==> src/rtl/mem_pkg.sv <==
// Shared definitions for the memory arbiter: FSM state encoding and counter sizing.
package mem_pkg;

    typedef enum logic [1:0] {
        IDLE   = 2'd0,
        ACCESS = 2'd1,
        DONE   = 2'd2
    } state_e;

    // Wait counter holds up to WAIT_CYCLES-1 (max 14).
    localparam int unsigned CNT_W = 4;

endpackage

==> src/rtl/mem_arb_pick.sv <==
// Combinational winner selection: fixed highest-index or rotating priority after last_grant_i.
module mem_arb_pick #(
    parameter int unsigned CLIENT_CNT = 4,
    parameter int unsigned IDX_W      = $clog2(CLIENT_CNT)
) (
    input  logic [CLIENT_CNT-1:0] requests_i,
    input  logic [IDX_W-1:0]      last_grant_i,
    input  logic                  rr_mode_i,
    output logic [IDX_W-1:0]      winner_o,
    output logic                  valid_o
);

    always_comb begin
        int unsigned idx;
        logic        found;
        winner_o = '0;
        valid_o  = |requests_i;
        idx      = 0;
        found    = 1'b0;
        if (rr_mode_i) begin
            // First active request at or after last_grant_i+1, wrapping.
            for (int unsigned k = 0; k < CLIENT_CNT; k++) begin
                idx = (32'(last_grant_i) + k + 32'd1) % CLIENT_CNT;
                if (!found && requests_i[IDX_W'(idx)]) begin
                    winner_o = IDX_W'(idx);
                    found    = 1'b1;
                end
            end
        end else begin
            for (int unsigned i = 0; i < CLIENT_CNT; i++) begin
                if (requests_i[IDX_W'(i)]) begin
                    winner_o = IDX_W'(i);
                end
            end
        end
    end

endmodule

==> src/rtl/mem_arbiter.sv <==
// Arbitrates single-port memory access among CLIENT_CNT clients with fixed latency
// and a ready/request handshake per client.
module mem_arbiter
    import mem_pkg::*;
#(
    parameter int unsigned CLIENT_CNT  = 4,
    parameter int unsigned ADDR_W      = 8,
    parameter int unsigned DATA_W      = 8,
    parameter int unsigned WAIT_CYCLES = 1,
    parameter int unsigned ROUND_ROBIN = 1
) (
    input  logic                           clk,
    input  logic                           rst,
    input  logic [CLIENT_CNT-1:0]          requests,
    input  logic [CLIENT_CNT*ADDR_W-1:0]   addrs,
    input  logic [CLIENT_CNT-1:0]          wes,
    input  logic [CLIENT_CNT*DATA_W-1:0]   data_outs,
    input  logic [DATA_W-1:0]              mem_rdata,
    output logic [CLIENT_CNT-1:0]          readies,
    output logic [DATA_W-1:0]              rdata,
    output logic [ADDR_W-1:0]              addr,
    output logic [DATA_W-1:0]              data_out,
    output logic                           we,
    output logic [$clog2(CLIENT_CNT)-1:0]  grant,
    output logic                           busy
);

    localparam int unsigned IDX_W = $clog2(CLIENT_CNT);

    state_e                state_q, state_d;
    logic [CNT_W-1:0]      cnt_q, cnt_d;
    logic [ADDR_W-1:0]     addr_q, addr_d;
    logic [DATA_W-1:0]     data_q, data_d;
    logic [DATA_W-1:0]     rdata_q, rdata_d;
    logic                  we_q, we_d;
    logic [IDX_W-1:0]      grant_q, grant_d;
    logic [CLIENT_CNT-1:0] readies_q, readies_d;
    logic                  busy_q, busy_d;
    logic                  fresh_q, fresh_d;

    logic [IDX_W-1:0]      win;
    logic                  win_vld;
    logic [IDX_W-1:0]      search_base;

    // Until the first grant after reset, pretend the last holder was the top index so the search starts at 0.
    assign search_base = fresh_q ? IDX_W'(CLIENT_CNT - 1) : grant_q;

    mem_arb_pick #(
        .CLIENT_CNT (CLIENT_CNT),
        .IDX_W      (IDX_W)
    ) u_pick (
        .requests_i   (requests),
        .last_grant_i (search_base),
        .rr_mode_i    (ROUND_ROBIN != 0),
        .winner_o     (win),
        .valid_o      (win_vld)
    );

    always_ff @(posedge clk or posedge rst) begin
        if (rst) begin
            state_q   <= IDLE;
            cnt_q     <= '0;
            addr_q    <= '0;
            data_q    <= '0;
            rdata_q   <= '0;
            we_q      <= 1'b0;
            grant_q   <= '0;
            readies_q <= '0;
            busy_q    <= 1'b0;
            fresh_q   <= 1'b1;
        end else begin
            state_q   <= state_d;
            cnt_q     <= cnt_d;
            addr_q    <= addr_d;
            data_q    <= data_d;
            rdata_q   <= rdata_d;
            we_q      <= we_d;
            grant_q   <= grant_d;
            readies_q <= readies_d;
            busy_q    <= busy_d;
            fresh_q   <= fresh_d;
        end
    end

    always_comb begin
        state_d   = state_q;
        cnt_d     = cnt_q;
        addr_d    = addr_q;
        data_d    = data_q;
        rdata_d   = rdata_q;
        we_d      = 1'b0;
        grant_d   = grant_q;
        readies_d = readies_q;
        fresh_d   = fresh_q;
        unique case (state_q)
            IDLE: begin
                if (win_vld) begin
                    addr_d  = addrs[32'(win) * ADDR_W +: ADDR_W];
                    data_d  = data_outs[32'(win) * DATA_W +: DATA_W];
                    we_d    = wes[win];
                    grant_d = win;
                    cnt_d   = CNT_W'(WAIT_CYCLES - 1);
                    fresh_d = 1'b0;
                    state_d = ACCESS;
                end
            end
            ACCESS: begin
                if (cnt_q == '0) begin
                    rdata_d            = mem_rdata;
                    readies_d          = '0;
                    readies_d[grant_q] = 1'b1;
                    state_d            = DONE;
                end else begin
                    cnt_d = cnt_q - CNT_W'(1);
                end
            end
            DONE: begin
                if (!requests[grant_q]) begin
                    readies_d = '0;
                    state_d   = IDLE;
                end
            end
            default: state_d = IDLE;
        endcase
        busy_d = (state_d != IDLE);
    end

    assign readies  = readies_q;
    assign rdata    = rdata_q;
    assign addr     = addr_q;
    assign data_out = data_q;
    assign we       = we_q;
    assign grant    = grant_q;
    assign busy     = busy_q;

endmodule

==> config.mk <==
export PLATFORM = ihp-sg13g2
export DESIGN_NAME = mem_arbiter
export DESIGN_NICKNAME = d
export VERILOG_FILES = /design/src/rtl/mem_pkg.sv /design/src/rtl/mem_arb_pick.sv /design/src/rtl/mem_arbiter.sv
export SDC_FILE = /design/constraint.sdc
export NUM_CORES = 1
export LEC_CHECK = 0
export BUFFER_PORTS_ARGS = -buffer_cell sg13g2_buf_4
export CORE_ASPECT_RATIO = 1.2
export CORE_MARGIN = 20
export CORE_UTILIZATION = 55
export CTS_BUF_LIST = sg13g2_buf_16
export DETAILED_ROUTE_END_ITERATION = 10
export GPL_TIMING_DRIVEN = 0
export PLACE_DENSITY = 0.88
export REMOVE_ABC_BUFFERS = 1
export SYNTH_ARGS = -nofsm -noshare
export SYNTH_HDL_FRONTEND = slang
export SYNTH_SLANG_ARGS = --single-unit
==> constraint.sdc <==
create_clock -name clk -period 3.02 [get_ports clk]
set_input_delay 0.453 -clock clk [delete_from_list [all_inputs] [get_ports clk]]
set_output_delay 0.453 -clock clk [all_outputs]
set_load 0.01 [all_outputs]
Word-level counts from Yosys, hierarchy flattened
Cells that the tools add are included.
Widths: inputs -> output; s select.
Storage, ports and cells
  word-level logic and storage cells: 83
  output and inout port bits: 32
  register bits after elaboration: 39
  input bits: 82
Cells by class
  reduce and logical (&&, ||, !) cells: 17
  mux-type cells: 34
  shifts and indexed selects: 2
  $lt $le $gt $ge: 7
  $add $sub $neg: 7
  equality and inequality tests: 6
Operator list (count)
  $shiftx 32x6->8: 2
  $lt 2x3->1 const B: 6
  $mux 2: 8
  $mux 4: 4
  $pmux 4 s2: 2
  $bmux 1 s2: 6
  $mux 1: 12
  $add 2x1->2 const B: 4
  $ne 2x2->1 const B: 3
  $pmux 2 s3: 1
  $reduce_and 3->1: 2
  $reduce_bool 2->1: 3
  $add 2x2->2 const B: 2
  $logic_and 1x1->1: 4
  $logic_not 4->1: 1
  $reduce_and 2->1: 2
  $reduce_or 4->1: 1
  $sub 4x1->4 const B: 1
  $logic_not 1->1: 3
  $demux 1 s2: 1
  $eq 2x1->1 const B: 1
  $eq 2x2->1 const B: 1
  $ge 2x1->1 const B: 1
  $logic_not 2->1: 1
  $ne 2x1->1 const B: 1

Depth between registers and ports, before layout
Gate-level depths: netlist of the first run.
  depth in word-level cells: 18
  mapped depth: 12

Hierarchy
A second synthesis of the first run with hierarchy kept.
Unflattened totals
  cell total of the unflattened synthesis: 167
  area total of the unflattened synthesis: 3942.7 sq um
By module, submodules not included
  mem_arbiter: sequential area each 1910.6 sq um, instances 1, area each 3739.5 sq um, cells an instance 146
  mem_arb_pick: sequential area each 0.0 sq um, instances 1, area each 203.2 sq um, cells an instance 21

Least setup slack after synthesis of the first run
OpenSTA, ideal clock, no wires.
  path kind: input to register
  start: input port requests[3]
  end: register addr_q[0] (netlist: addr[0])
  stages: 11
  slack: 1425 ps
  path buffers: 4
  library setup time: 119 ps
  arrival: 1476 ps
  cells stage by stage: buf_8 -> nand3b_1 -> a21oi_1 -> or3_1 -> buf_8 -> o21ai_1 -> buf_4 -> buf_8 -> mux2_1 -> o21ai_1 -> nor2b_1
Between the ends
  longest elaborated chain between the ends: 13
  elaborated cells between the ends (all ways): 24
  classes of those cells: 1 x shift; 15 x mux; 8 x reduce/logical
RTL lines
  start, declared: RTL line mem_arbiter.sv:14  | input logic [CLIENT_CNT-1:0] requests,
  $bmux 1 s2: RTL line mem_arb_pick.sv:24  | if (!found && requests_i[IDX_W'(idx)]) begin
  $mux 1 (implied by the code): RTL line mem_arb_pick.sv:24
  $mux 1: RTL line mem_arb_pick.sv:24
  $logic_not 1->1: RTL line mem_arb_pick.sv:24
  $logic_and 1x1->1: RTL line mem_arb_pick.sv:24
  $mux 1: RTL line mem_arb_pick.sv:24
  $logic_not 1->1: RTL line mem_arb_pick.sv:24
  $logic_and 1x1->1: RTL line mem_arb_pick.sv:24
  $mux 1: RTL line mem_arb_pick.sv:24
  $logic_not 1->1: RTL line mem_arb_pick.sv:24
  $logic_and 1x1->1: RTL line mem_arb_pick.sv:24
  $mux 2: RTL line mem_arb_pick.sv:24
  $shiftx 32x6->8: RTL line mem_arbiter.sv:98  | addr_d = addrs[32'(win) * ADDR_W +: ADDR_W];
  end signal, assigned: RTL line mem_arbiter.sv:74  | addr_q <= addr_d;
  end, declared: RTL line mem_arbiter.sv:32  | logic [ADDR_W-1:0] addr_q, addr_d;
Parallel ways exist; a longest one is shown, timed or not. The select of a mux whose other input is x is not followed.
A chain may end at the register's enable or synchronous reset.

Worst setup path after layout of the first run
  start: register grant_q[0] (netlist: grant[0])
  end: register data_q[2] (netlist: data_out[2])
Between the ends
  longest elaborated chain between the ends: 15
  elaborated cells between the ends (all ways): 29
  classes of those cells: 6 x add/sub; 1 x shift; 16 x mux; 6 x reduce/logical
RTL lines
  start, declared: RTL line mem_arbiter.sv:36  | logic [IDX_W-1:0] grant_q, grant_d;
  start signal, assigned: RTL line mem_arbiter.sv:78  | grant_q <= grant_d;
  $mux 2 *: RTL line mem_arbiter.sv:46  | assign search_base = fresh_q ? IDX_W'(CLIENT_CNT - 1) : grant_q;
  parallel branches: the longest is 12 deep, another holds $add 2x1->2
  $mux 2 *: RTL line mem_arb_pick.sv:24
  $shiftx 32x6->8 *: RTL line mem_arbiter.sv:99  | data_d = data_outs[32'(win) * DATA_W +: DATA_W];
  end signal, assigned: RTL line mem_arbiter.sv:75  | data_q <= data_d;
  end, declared: RTL line mem_arbiter.sv:33  | logic [DATA_W-1:0] data_q, data_d;
Every way passes the cells marked *. The select of a mux whose other input is x is not followed.

==> impl_metrics.xml, run 1 <==
<?xml version="1.0" encoding="UTF-8"?>
<metrics>
  <group name="synthesis">
    <metric name="synth_top_cells_by_count" unit="">sg13g2_nor2_1, sg13g2_dfrbpq_1, sg13g2_nand2_1</metric>
    <metric name="ys_ff_latch" unit="">39</metric>
    <metric name="post_synth_instance_area" unit="µm²">4795</metric>
    <metric name="syn-instance-count" unit="">311</metric>
    <metric name="synth_top_area_share" unit="%">39.84</metric>
    <metric name="largest_area_contributor_in_the_netlist" unit="">sg13g2_dfrbpq_1</metric>
    <metric name="yosysMostFrequentCell" unit="">sg13g2_nor2_1</metric>
    <metric name="sequential_element_share_of_the_synthesized_area" unit="%">39.84</metric>
    <metric name="yosysWarnings" unit="">1</metric>
    <metric name="synth-main-ff-cell" unit="">sg13g2_dfrbpq_1</metric>
    <metric name="syn-mean-instance-area" unit="µm²">15.42</metric>
    <metric name="synth_area_leaders" unit="">sg13g2_dfrbpq_1, sg13g2_mux2_1, sg13g2_nor2_1, sg13g2_nand2_1, sg13g2_buf_8</metric>
    <metric name="yosys.cell_types.count" unit="">31</metric>
  </group>
  <group name="global_routing">
    <metric name="antenna_violations_before_repair" unit="">0</metric>
    <metric name="grt.total_usage" unit="%">10.70</metric>
    <metric name="grt_max_degree" unit="">9</metric>
    <metric name="grt_first_pass_wirelength" unit="µm">20950</metric>
    <metric name="grt.overflow.total" unit="">0</metric>
    <metric name="grt_pass1_vias" unit="">2836</metric>
  </group>
  <group name="setup_path">
    <metric name="worst_path_largest_cell_delay" unit="ns">0.26</metric>
    <metric name="worst_ep_arrival_time" unit="ns">2.34</metric>
    <metric name="crit_chain" unit="">buf_1, nand2b_1, buf_1, nor2_1, a221oi_1, buf_1, o21ai_1, buf_1, buf_1, mux2_1, o21ai_1, nor2b_1</metric>
    <metric name="dominant_cell_type_by_count_on_the_critical_path" unit="">sg13g2_buf_1</metric>
    <metric name="timing.critical_path.to_type" unit="">register</metric>
    <metric name="critPathLaunchType" unit="">register</metric>
    <metric name="required_time_of_the_worst_setup_path" unit="ns">3.04</metric>
    <metric name="slowest_stage" unit="">sg13g2_a221oi_1</metric>
    <metric name="cp_max_fo" unit="">8</metric>
    <metric name="crit_type" unit="">reg -&gt; reg</metric>
  </group>
  <group name="sta">
    <metric name="pins_over_their_fanout_limit" unit="">0</metric>
    <metric name="maxSlewHeadroom" unit="%">86.46</metric>
    <metric name="finalHoldViolations" unit="">0</metric>
    <metric name="post-route-period-util" unit="%">77.02</metric>
    <metric name="rsz0062_at_grt" unit="">no</metric>
    <metric name="max_clock_freq" unit="MHz">429.9</metric>
    <metric name="final.setup.worst_slack" unit="ns">0.6941</metric>
    <metric name="timing.final.setup_violations" unit="">0</metric>
    <metric name="final_period_minus_worst_setup_slack" unit="ns">2.326</metric>
    <metric name="timing_max_transition_violations_final" unit="">0</metric>
    <metric name="worst_tran_pin_value" unit="ns">0.3395</metric>
    <metric name="fin_tns_setup" unit="ns">0</metric>
    <metric name="clock-skew-final" unit="ns">0.001441</metric>
  </group>
  <group name="clock_tree">
    <metric name="tritoncts_clock_tree" unit="">done</metric>
    <metric name="post-cts-setup-buffer-count" unit="">0</metric>
    <metric name="cts_hold_repair.buffers" unit="">0</metric>
    <metric name="ctsRootBufferMaster" unit="">sg13g2_buf_16</metric>
    <metric name="clk_pin_slew" unit="ns">0.02</metric>
    <metric name="cts_repair_resize_count" unit="">0</metric>
    <metric name="clk_latency" unit="ns">0.16</metric>
    <metric name="clock_net_sink_count" unit="">39</metric>
    <metric name="tritoncts.num_buffers" unit="">9</metric>
    <metric name="htree_depth" unit="">3</metric>
    <metric name="clock_tree.buffer_depth" unit="">2</metric>
  </group>
  <group name="die">
    <metric name="start_util" unit="%">57.43</metric>
    <metric name="fp.dieH" unit="µm">142.3</metric>
    <metric name="number_of_rows_in_the_core_area" unit="">26</metric>
    <metric name="ios" unit="">114</metric>
    <metric name="die-area" unit="µm²">17820</metric>
    <metric name="tap-cell-count" unit="">0</metric>
    <metric name="die_w" unit="µm">125.2</metric>
    <metric name="fp.coreArea" unit="µm²">8350</metric>
  </group>
  <group name="route">
    <metric name="drt-wirelength-per-cell" unit="µm">31.07</metric>
    <metric name="detail_route.first_pass.iterations" unit="">4</metric>
    <metric name="post_drt_via_cell_ratio" unit="">6.356</metric>
    <metric name="routed_wire_length" unit="µm">13950</metric>
    <metric name="final_antenna_net_count" unit="">0</metric>
    <metric name="dr_total_vias" unit="">2854</metric>
    <metric name="detail_route.drc_violations" unit="">0</metric>
    <metric name="first_iter_violations" unit="">294</metric>
  </group>
  <group name="cells_and_area">
    <metric name="share_of_cells_above_drive_strength_1" unit="%">28.73</metric>
    <metric name="insertedDiodeCount" unit="">0</metric>
    <metric name="syn_to_final_growth" unit="%">40.94</metric>
    <metric name="stdcell_area" unit="µm²">6759</metric>
    <metric name="num-nets-final" unit="">532</metric>
  </group>
  <group name="min_path">
    <metric name="path_type_of_the_worst_min_delay_path" unit="">reg -&gt; reg</metric>
  </group>
  <group name="job">
    <metric name="max_cap_violations" unit="">0</metric>
  </group>
  <group name="outcome">
    <metric name="outcome" unit="">finished clean</metric>
  </group>
  <group name="pwr">
    <metric name="power.leakage" unit="nW">169.5</metric>
    <metric name="power_density" unit="nW/µm²">468.7</metric>
    <metric name="ir_drop" unit="V">0.006237</metric>
  </group>
  <group name="placement">
    <metric name="input_output_buffers" unit="">113</metric>
    <metric name="finalWeightedCongestion" unit="">0.5727</metric>
    <metric name="hpwl" unit="µm">10690</metric>
    <metric name="postPlaceCellArea" unit="µm²">6345</metric>
    <metric name="preCtsSetupSlack" unit="ns">0.6631</metric>
  </group>
</metrics>
[sequential cells by signal, summed over array words and instances (netlist names)]
register	flops
addr	8
busy	1
cnt_q	4
data_out	8
fresh_q	1
grant	2
rdata	8
readies	4
state_q	2
we	1
[where the power goes]
part           switching [mW]  total [mW]  internal [mW]
logic                   0.747        1.47          0.726
clock network           0.166       0.599          0.433
registers              0.0817        1.10           1.01
[worst paths after layout]
| kind | startpoint | to | slack [ns] | depth (start not counted) |
|---|---|---|---|---|
| setup / recovery | grant[0] | data_out[2] | 0.69 | 12 |
| hold / removal | data_out[4] | data_out[4] | 0.32 | 2 |
| setup reg to reg | grant[0] | data_out[2] | 0.69 | 12 |
| hold reg to reg | data_out[4] | data_out[4] | 0.32 | 2 |
| max in group asynchronous | rst | rdata[1] | 1.83 | 5 |
| min in group asynchronous | rst | grant[1] | 0.63 | 3 |
[cells by family after synthesis]
kind of cell | count (synthesis) | share of synthesized area [%]
AND/OR/NAND/NOR | 163 | 29.67
AO/OA/AOI/OAI | 49 | 10.17
flip-flops | 39 | 39.84
multiplexers | 31 | 12.18
buffers and inverters | 29 | 8.135
[worst max-delay path, delay by kind of cell, from the launching register on]
| family | cells | cell delay [ns] |
|---|---|---|
| AO/OA/AOI/OAI | 3 | 0.52 |
| buffers and inverters | 5 | 0.96 |
| flip-flops | 1 | 0.19 |
| multiplexers | 1 | 0.18 |
| AND/OR/NAND/NOR | 3 | 0.33 |
[layout make-up]
cell class / count / area (µm²)
repair buffers: 146 / 1880
inverters: 11 / 59.88
fillers: 313 / 1591
clock buffers: 9 / 408.2
clock inverters: 1 / 5.443
flip-flops and latches: 39 / 1911
multi-input cells: 243 / 2495
[metal layers]
layer | global-route usage, % | wire length, µm | up-vias
Metal1 | - | - | 1381
Metal2 | 30.54 | 7449 | 1317
Metal3 | 14.02 | 5383 | 154
Metal4 | 0.6768 | 1116 | 2
Metal5 | 0 | 2 | -
[metrics by stage]
stage / hold WS (ns) / utilization, % / std cells / total power [mW]
floorplan: 0.2864 / - / 293 / 1.940
finish: 0.3187 / 80.94 / 449 / 3.168
CTS: 0.3186 / 80.94 / 449 / 3.166
global route: 0.3324 / 80.94 / 449 / 3.318
detailed placement: 0.2924 / 75.99 / 439 / 2.521
global placement: 0.2818 / 73.12 / 406 / 2.448
[layout by cell type (no fill, tap or decap), types with 4 or more instances in the layout]
master           netlist  layout
sg13g2_nor2b_1        12      12
sg13g2_nor3_1          7       7
sg13g2_mux2_1         29      29
sg13g2_or3_1           7       7
sg13g2_nor2_1         42      42
sg13g2_dfrbpq_1       39      39
sg13g2_a21oi_1        10      10
sg13g2_a21o_1          4       4
sg13g2_buf_1           1      33
sg13g2_o21ai_1        23      23
sg13g2_a22oi_1        10      10
sg13g2_nand3_1        21      21
sg13g2_buf_16          0       9
sg13g2_nand2b_1       17      17
sg13g2_buf_4           6     113
sg13g2_inv_1          11      12
sg13g2_nand2_1        34      34
sg13g2_or2_1           5       5
Note: power is estimated with default switching activity, not from simulation.
==> run 2: changes to the inputs <==
CORE_UTILIZATION = 46   (was 55)
PLACE_DENSITY = 0.78   (was 0.88)
clock period = 2.1 ns   (was 3.02 ns; I/O delays follow)
==> run 2 against run 1 <==
Compared with the run above: critical path depth did not move; maximum frequency up 20%; combinational power rose by 42%; hold slack worse by 0.022 ns; power increased by 43%; sequential cell count stayed put; design area up 0.54%; wire length down 9.0%; core utilization fell by 12 points; final cell count grew 0.45%; sequential share of layout area down 0.15 points; register-to-register slack worse by 0.54 ns; highest routed layer is now Metal4.
==> impl_metrics.xml, run 2 (synthesis results as in run 1) <==
<?xml version="1.0" encoding="UTF-8"?>
<metrics>
  <group name="outcome">
    <metric name="outcome" unit="">finished clean</metric>
  </group>
  <group name="global_routing">
    <metric name="grt.total_usage" unit="%">8.679</metric>
    <metric name="grt_first_pass_wirelength" unit="µm">19100</metric>
    <metric name="antenna_violations_before_repair" unit="">0</metric>
    <metric name="grt_pass1_vias" unit="">2675</metric>
    <metric name="grt_max_degree" unit="">9</metric>
    <metric name="grt.overflow.total" unit="">0</metric>
  </group>
  <group name="pwr">
    <metric name="power.leakage" unit="nW">247.1</metric>
    <metric name="ir_drop" unit="V">0.006896</metric>
    <metric name="power_density" unit="nW/µm²">664.8</metric>
    <metric name="power" unit="mW">4.517</metric>
  </group>
  <group name="die">
    <metric name="die-area" unit="µm²">20230</metric>
    <metric name="tap-cell-count" unit="">0</metric>
    <metric name="start_util" unit="%">48.91</metric>
    <metric name="fp.dieH" unit="µm">151.8</metric>
    <metric name="number_of_rows_in_the_core_area" unit="">28</metric>
    <metric name="fp.coreArea" unit="µm²">9805</metric>
    <metric name="die_w" unit="µm">133.2</metric>
    <metric name="ios" unit="">114</metric>
  </group>
  <group name="cells_and_area">
    <metric name="mostFrequentLayoutCell" unit="">sg13g2_buf_4</metric>
    <metric name="syn_to_final_growth" unit="%">41.70</metric>
    <metric name="layout.area.seq" unit="µm²">1911</metric>
    <metric name="stdcell_area" unit="µm²">6795</metric>
    <metric name="multiInputGateArea" unit="µm²">2502</metric>
    <metric name="most_frequent_cells_in_the_layout" unit="">sg13g2_buf_4, sg13g2_nor2_1, sg13g2_dfrbpq_1, sg13g2_nand2_1, sg13g2_buf_1</metric>
    <metric name="insertedDiodeCount" unit="">0</metric>
    <metric name="fillCellCount" unit="">480</metric>
    <metric name="num-nets-final" unit="">534</metric>
    <metric name="final_cells" unit="">451</metric>
    <metric name="share_of_cells_above_drive_strength_1" unit="%">29.93</metric>
    <metric name="post-route-util" unit="%">69.30</metric>
  </group>
  <group name="sta">
    <metric name="finalHoldViolations" unit="">0</metric>
    <metric name="post-route-period-util" unit="%">92.51</metric>
    <metric name="max_clock_freq" unit="MHz">514.7</metric>
    <metric name="maxSlewHeadroom" unit="%">88.65</metric>
    <metric name="rsz0062_at_grt" unit="">no</metric>
    <metric name="clock-skew-final" unit="ns">0.001344</metric>
    <metric name="worst_tran_pin_value" unit="ns">0.2846</metric>
    <metric name="fin_tns_setup" unit="ns">0</metric>
    <metric name="hold-worst-slack" unit="ns">0.2971</metric>
    <metric name="timing.final.setup_violations" unit="">0</metric>
    <metric name="final_period_minus_worst_setup_slack" unit="ns">1.943</metric>
    <metric name="final.setup.worst_slack" unit="ns">0.1572</metric>
    <metric name="timing_max_transition_violations_final" unit="">0</metric>
    <metric name="pins_over_their_fanout_limit" unit="">0</metric>
  </group>
  <group name="clock_tree">
    <metric name="tritoncts_clock_tree" unit="">done</metric>
    <metric name="clk_latency" unit="ns">0.16</metric>
    <metric name="htree_depth" unit="">3</metric>
    <metric name="clock_net_sink_count" unit="">39</metric>
    <metric name="cts_hold_repair.buffers" unit="">0</metric>
    <metric name="clock_tree.buffer_depth" unit="">2</metric>
    <metric name="ctsRootBufferMaster" unit="">sg13g2_buf_16</metric>
    <metric name="tritoncts.num_buffers" unit="">9</metric>
    <metric name="clk_pin_slew" unit="ns">0.02</metric>
  </group>
  <group name="placement">
    <metric name="finalWeightedCongestion" unit="">0.5640</metric>
    <metric name="numPlacedInstances" unit="">440</metric>
    <metric name="input_output_buffers" unit="">113</metric>
    <metric name="preCtsSetupSlack" unit="ns">-0.09672</metric>
    <metric name="hpwl" unit="µm">10450</metric>
    <metric name="postPlaceCellArea" unit="µm²">6352</metric>
  </group>
  <group name="setup_path">
    <metric name="crit_chain" unit="">buf_1, buf_2, nor2b_2, mux2_1, a21o_1, o21ai_1, buf_2, buf_1, buf_4, mux2_1, o21ai_1, nor2b_1</metric>
    <metric name="worst_path_largest_cell_delay" unit="ns">0.20</metric>
    <metric name="critPathLaunchType" unit="">register</metric>
    <metric name="cp_max_fo" unit="">8</metric>
    <metric name="crit_type" unit="">reg -&gt; reg</metric>
    <metric name="worst_ep_arrival_time" unit="ns">1.99</metric>
    <metric name="required_time_of_the_worst_setup_path" unit="ns">2.14</metric>
    <metric name="slowest_stage" unit="">sg13g2_mux2_1</metric>
    <metric name="timing.critical_path.to_type" unit="">register</metric>
  </group>
  <group name="route">
    <metric name="drt-wirelength-per-cell" unit="µm">28.16</metric>
    <metric name="dr_total_vias" unit="">2698</metric>
    <metric name="routed_wire_length" unit="µm">12700</metric>
    <metric name="final_antenna_net_count" unit="">0</metric>
    <metric name="detail_route.first_pass.iterations" unit="">4</metric>
    <metric name="first_iter_violations" unit="">203</metric>
    <metric name="detail_route.drc_violations" unit="">0</metric>
    <metric name="post_drt_via_cell_ratio" unit="">5.982</metric>
  </group>
  <group name="min_path">
    <metric name="path_type_of_the_worst_min_delay_path" unit="">reg -&gt; reg</metric>
  </group>
  <group name="job">
    <metric name="max_cap_violations" unit="">0</metric>
  </group>
</metrics>
[run 2: cell count changes in the layout (fill, tap and decap cells not counted), sizes merged]
| cell | previous run | this run |
|---|---|---|
| buf | 155 | 157 |
[run 2: layout make-up]
class	instances	share of cell area, %
clock inverter	1	0.08011
inverter	11	0.8812
timing repair buffer	148	28.09
clock buffer	9	6.008
sequential	39	28.12
multi-input combinational	243	36.82
[run 2: critical path, delay by kind of cell, from the launching register on]
| family | cells | cell delay (ns) |
|---|---|---|
| AO/OA/AOI/OAI | 3 | 0.40 |
| multiplexers | 2 | 0.38 |
| AND/OR/NAND/NOR | 2 | 0.18 |
| buffers and inverters | 5 | 0.70 |
| flip-flops | 1 | 0.17 |
[run 2: where the power goes]
group          switching, mW  total, mW  internal [mW]
sequential             0.109       1.57           1.46
clock                  0.239      0.862          0.623
combinational           1.02       2.09           1.07
total                   1.36       4.52           3.15
[run 2: path summary, 6_finish.rpt]
kind | cells after the start | endpoint | startpoint | slack, ns
worst min register to register | 2 | readies[3] | readies[3] | 0.30
worst max register to register | 12 | data_out[0] | grant[1] | 0.16
max in group asynchronous | 4 | addr[7] | rst | 1.09
worst max-delay path | 12 | data_out[0] | grant[1] | 0.16
worst min-delay path | 2 | readies[3] | readies[3] | 0.30
min in group asynchronous | 2 | data_out[7] | rst | 0.41
[run 2: metal layers]
metal	global-route usage (%)	vias up	wire length [µm]
Metal1	-	1393	-
Metal2	23.24	1248	7134
Metal3	12.68	57	5274
Metal4	0	0	290
Metal5	0	-	0
[run 2: what timing repair did]
action                                  CTS  global route
resized for setup                         2             5
endpoints found under the setup margin    6            16
pin swaps                                 0             1
setup buffers                             0             2
==> run 3: changes to the inputs <==
CORE_UTILIZATION = 55   (was 46)
PLACE_DENSITY = 0.88   (was 0.78)
SKIP_LAST_GASP = 1   (was not set)
clock period = 2.4 ns   (was 2.1 ns; I/O delays follow)
==> run 3 against run 2 <==
Compared with the run above: clock power decreased by 12%; wire length up 9.4%; first-iteration DRC count grew 45%; sequential power decreased by 12%; critical path type unchanged; core utilization up 12 points; non-clock buffer count shrank 2; clock-buffer cell count unchanged; power fell by 12%; sequential share of layout area grew 0.14 points; highest routed layer unchanged; design area shrank 0.51%.
==> impl_metrics.xml, run 3 (synthesis results as in run 1) <==
<?xml version="1.0" encoding="UTF-8"?>
<metrics>
  <group name="setup_path">
    <metric name="required_time_of_the_worst_setup_path" unit="ns">2.42</metric>
    <metric name="worst_path_largest_cell_delay" unit="ns">0.26</metric>
    <metric name="dominant_cell_type_by_count_on_the_critical_path" unit="">sg13g2_buf_1</metric>
    <metric name="timing.critical_path.to_type" unit="">register</metric>
    <metric name="crit_chain" unit="">buf_1, nand2b_1, buf_1, nor2_1, a221oi_1, buf_2, o21ai_1, buf_1, buf_1, mux2_1, o21ai_1, nor2b_1</metric>
    <metric name="slowest_stage" unit="">sg13g2_a221oi_1</metric>
    <metric name="cp_max_fo" unit="">8</metric>
    <metric name="crit_type" unit="">reg -&gt; reg</metric>
    <metric name="critPathLaunchType" unit="">register</metric>
    <metric name="critical_path_buf_inv_count" unit="">5</metric>
    <metric name="worst_path_dominant_cell_family" unit="">buffers and inverters</metric>
    <metric name="worst_ep_arrival_time" unit="ns">2.26</metric>
  </group>
  <group name="sta">
    <metric name="timing.final.setup_violations" unit="">0</metric>
    <metric name="post-route-period-util" unit="%">93.23</metric>
    <metric name="finalHoldViolations" unit="">0</metric>
    <metric name="max_clock_freq" unit="MHz">446.9</metric>
    <metric name="fin_tns_setup" unit="ns">0</metric>
    <metric name="maxSlewHeadroom" unit="%">86.45</metric>
    <metric name="pins_over_their_fanout_limit" unit="">0</metric>
    <metric name="clock-skew-final" unit="ns">0.002045</metric>
    <metric name="timing_max_transition_violations_final" unit="">0</metric>
    <metric name="worst_tran_pin_value" unit="ns">0.3398</metric>
    <metric name="final_period_minus_worst_setup_slack" unit="ns">2.238</metric>
    <metric name="final.setup.worst_slack" unit="ns">0.1624</metric>
    <metric name="rsz0062_at_grt" unit="">no</metric>
  </group>
  <group name="global_routing">
    <metric name="grt.overflow.total" unit="">0</metric>
    <metric name="grt_pass1_vias" unit="">2836</metric>
    <metric name="grt.total_usage" unit="%">10.70</metric>
    <metric name="antenna_violations_before_repair" unit="">0</metric>
    <metric name="grt_max_degree" unit="">9</metric>
    <metric name="grt.metal3_usage" unit="%">14.02</metric>
    <metric name="grtUsagemetal2" unit="%">30.54</metric>
    <metric name="gr-usage-metal4" unit="%">0.6768</metric>
    <metric name="globalRoute.busiestLayer" unit="">Metal2</metric>
    <metric name="grt_first_pass_wirelength" unit="µm">20950</metric>
  </group>
  <group name="placement">
    <metric name="postPlaceCellArea" unit="µm²">6345</metric>
    <metric name="hpwl" unit="µm">10690</metric>
    <metric name="input_output_buffers" unit="">113</metric>
    <metric name="preCtsSetupSlack" unit="ns">0.1194</metric>
    <metric name="finalWeightedCongestion" unit="">0.5727</metric>
  </group>
  <group name="clock_tree">
    <metric name="clock_tree.buffer_depth" unit="">2</metric>
    <metric name="clock_net_sink_count" unit="">39</metric>
    <metric name="tritoncts_clock_tree" unit="">done</metric>
    <metric name="post-cts-setup-buffer-count" unit="">0</metric>
    <metric name="clk_pin_slew" unit="ns">0.02</metric>
    <metric name="clk_latency" unit="ns">0.16</metric>
    <metric name="cts_hold_repair.buffers" unit="">0</metric>
    <metric name="htree_depth" unit="">3</metric>
    <metric name="ctsRootBufferMaster" unit="">sg13g2_buf_16</metric>
    <metric name="tritoncts.num_buffers" unit="">9</metric>
  </group>
  <group name="route">
    <metric name="routed_wire_length" unit="µm">13890</metric>
    <metric name="dr_total_vias" unit="">2854</metric>
    <metric name="final_antenna_net_count" unit="">0</metric>
    <metric name="detail_route.drc_violations" unit="">0</metric>
    <metric name="first_iter_violations" unit="">294</metric>
    <metric name="drt-wirelength-per-cell" unit="µm">30.94</metric>
    <metric name="post_drt_via_cell_ratio" unit="">6.356</metric>
    <metric name="detail_route.first_pass.iterations" unit="">4</metric>
  </group>
  <group name="cells_and_area">
    <metric name="mostFrequentLayoutCell" unit="">sg13g2_buf_4</metric>
    <metric name="post-route-util" unit="%">80.96</metric>
    <metric name="share_of_cells_above_drive_strength_1" unit="%">28.95</metric>
    <metric name="most_frequent_cells_in_the_layout" unit="">sg13g2_buf_4, sg13g2_nor2_1, sg13g2_dfrbpq_1, sg13g2_nand2_1, sg13g2_buf_1</metric>
    <metric name="insertedDiodeCount" unit="">0</metric>
    <metric name="syn_to_final_growth" unit="%">40.98</metric>
    <metric name="num-nets-final" unit="">532</metric>
    <metric name="stdcell_area" unit="µm²">6760</metric>
  </group>
  <group name="pwr">
    <metric name="ir_drop" unit="V">0.007623</metric>
    <metric name="power_report.internal_total" unit="mW">2.737</metric>
    <metric name="power_density" unit="nW/µm²">589.4</metric>
    <metric name="power" unit="mW">3.984</metric>
    <metric name="power.share.switching" unit="%">31.31</metric>
    <metric name="power.leakage" unit="nW">169.2</metric>
    <metric name="combinationalPowerShare" unit="%">46.4</metric>
    <metric name="p_seq_share" unit="%">34.6</metric>
    <metric name="clkPwrFrac" unit="%">19.0</metric>
    <metric name="p_switching" unit="mW">1.247</metric>
  </group>
  <group name="die">
    <metric name="die-area" unit="µm²">17820</metric>
    <metric name="die_w" unit="µm">125.2</metric>
    <metric name="number_of_rows_in_the_core_area" unit="">26</metric>
    <metric name="fp.coreArea" unit="µm²">8350</metric>
    <metric name="tap-cell-count" unit="">0</metric>
    <metric name="ios" unit="">114</metric>
    <metric name="start_util" unit="%">57.43</metric>
    <metric name="fp.dieH" unit="µm">142.3</metric>
  </group>
  <group name="job">
    <metric name="max_cap_violations" unit="">0</metric>
  </group>
  <group name="outcome">
    <metric name="outcome" unit="">finished clean</metric>
  </group>
  <group name="min_path">
    <metric name="path_type_of_the_worst_min_delay_path" unit="">reg -&gt; reg</metric>
  </group>
</metrics>
-- run 3: cell types whose count changed in the layout (fill, tap and decap cells not counted) --
cell / change
sg13g2_buf_1: +2
sg13g2_buf_2: -3
sg13g2_buf_4: -1
sg13g2_nor3_1: +1
sg13g2_nor3_2: -1
-- run 3: through the flow --
stage,cells,hold slack [ns]
after CTS,449,0.3186
final,449,0.3204
after global placement,406,0.2818
after floorplan,293,0.2864
after global routing,449,0.3324
after detailed placement,439,0.2924
-- run 3: worst paths after layout --
check | start | to | slack, ns | cells after the start
worst max-delay path | grant[0] | data_out[2] | 0.16 | 12
min in group asynchronous | rst | grant[1] | 0.54 | 3
worst min register to register | data_out[4] | data_out[4] | 0.32 | 2
worst max register to register | grant[0] | data_out[2] | 0.16 | 12
max in group asynchronous | rst | readies[3] | 1.30 | 5
worst min-delay path | data_out[4] | data_out[4] | 0.32 | 2
-- run 3: repair_timing --
item | in CTS | in global routing
resized for setup | 0 | 1
endpoints found under the setup margin | 0 | 5
endpoints found under the hold margin | 0 | 0
-- run 3: final cells by class --
type | instances | area, µm²
multi-input cells | 243 | 2495
flip-flops and latches | 39 | 1911
fillers | 314 | 1589
inverters | 11 | 59.88
clock buffers | 9 | 408.2
repair buffers | 146 | 1882
clock inverters | 1 | 5.443
-- run 3: worst reg2reg max path: cells and delay by family (launching register included) --
family / cells / stage delay, ns
buf+inv: 5 / 0.92
compound gates: 3 / 0.48
simple gates: 3 / 0.33
flops: 1 / 0.19
mux: 1 / 0.18
-- run 3: layer usage --
| metal | up-vias | wire length, µm |
|---|---|---|
| Metal5 | - | 0 |
| Metal3 | 160 | 5329 |
| Metal4 | 0 | 1103 |
| Metal2 | 1311 | 7459 |
| Metal1 | 1383 | - |
-- run 3: power by group through the flow --
stage | clock (mW) | combinational, mW | sequential (mW)
global route | 0.780 | 2.00 | 1.40
CTS | 0.757 | 1.85 | 1.38
detailed placement | 0 | 1.80 | 1.38
finish | 0.755 | 1.85 | 1.38
floorplan | 0 | 1.01 | 1.43
global placement | 0 | 1.68 | 1.40
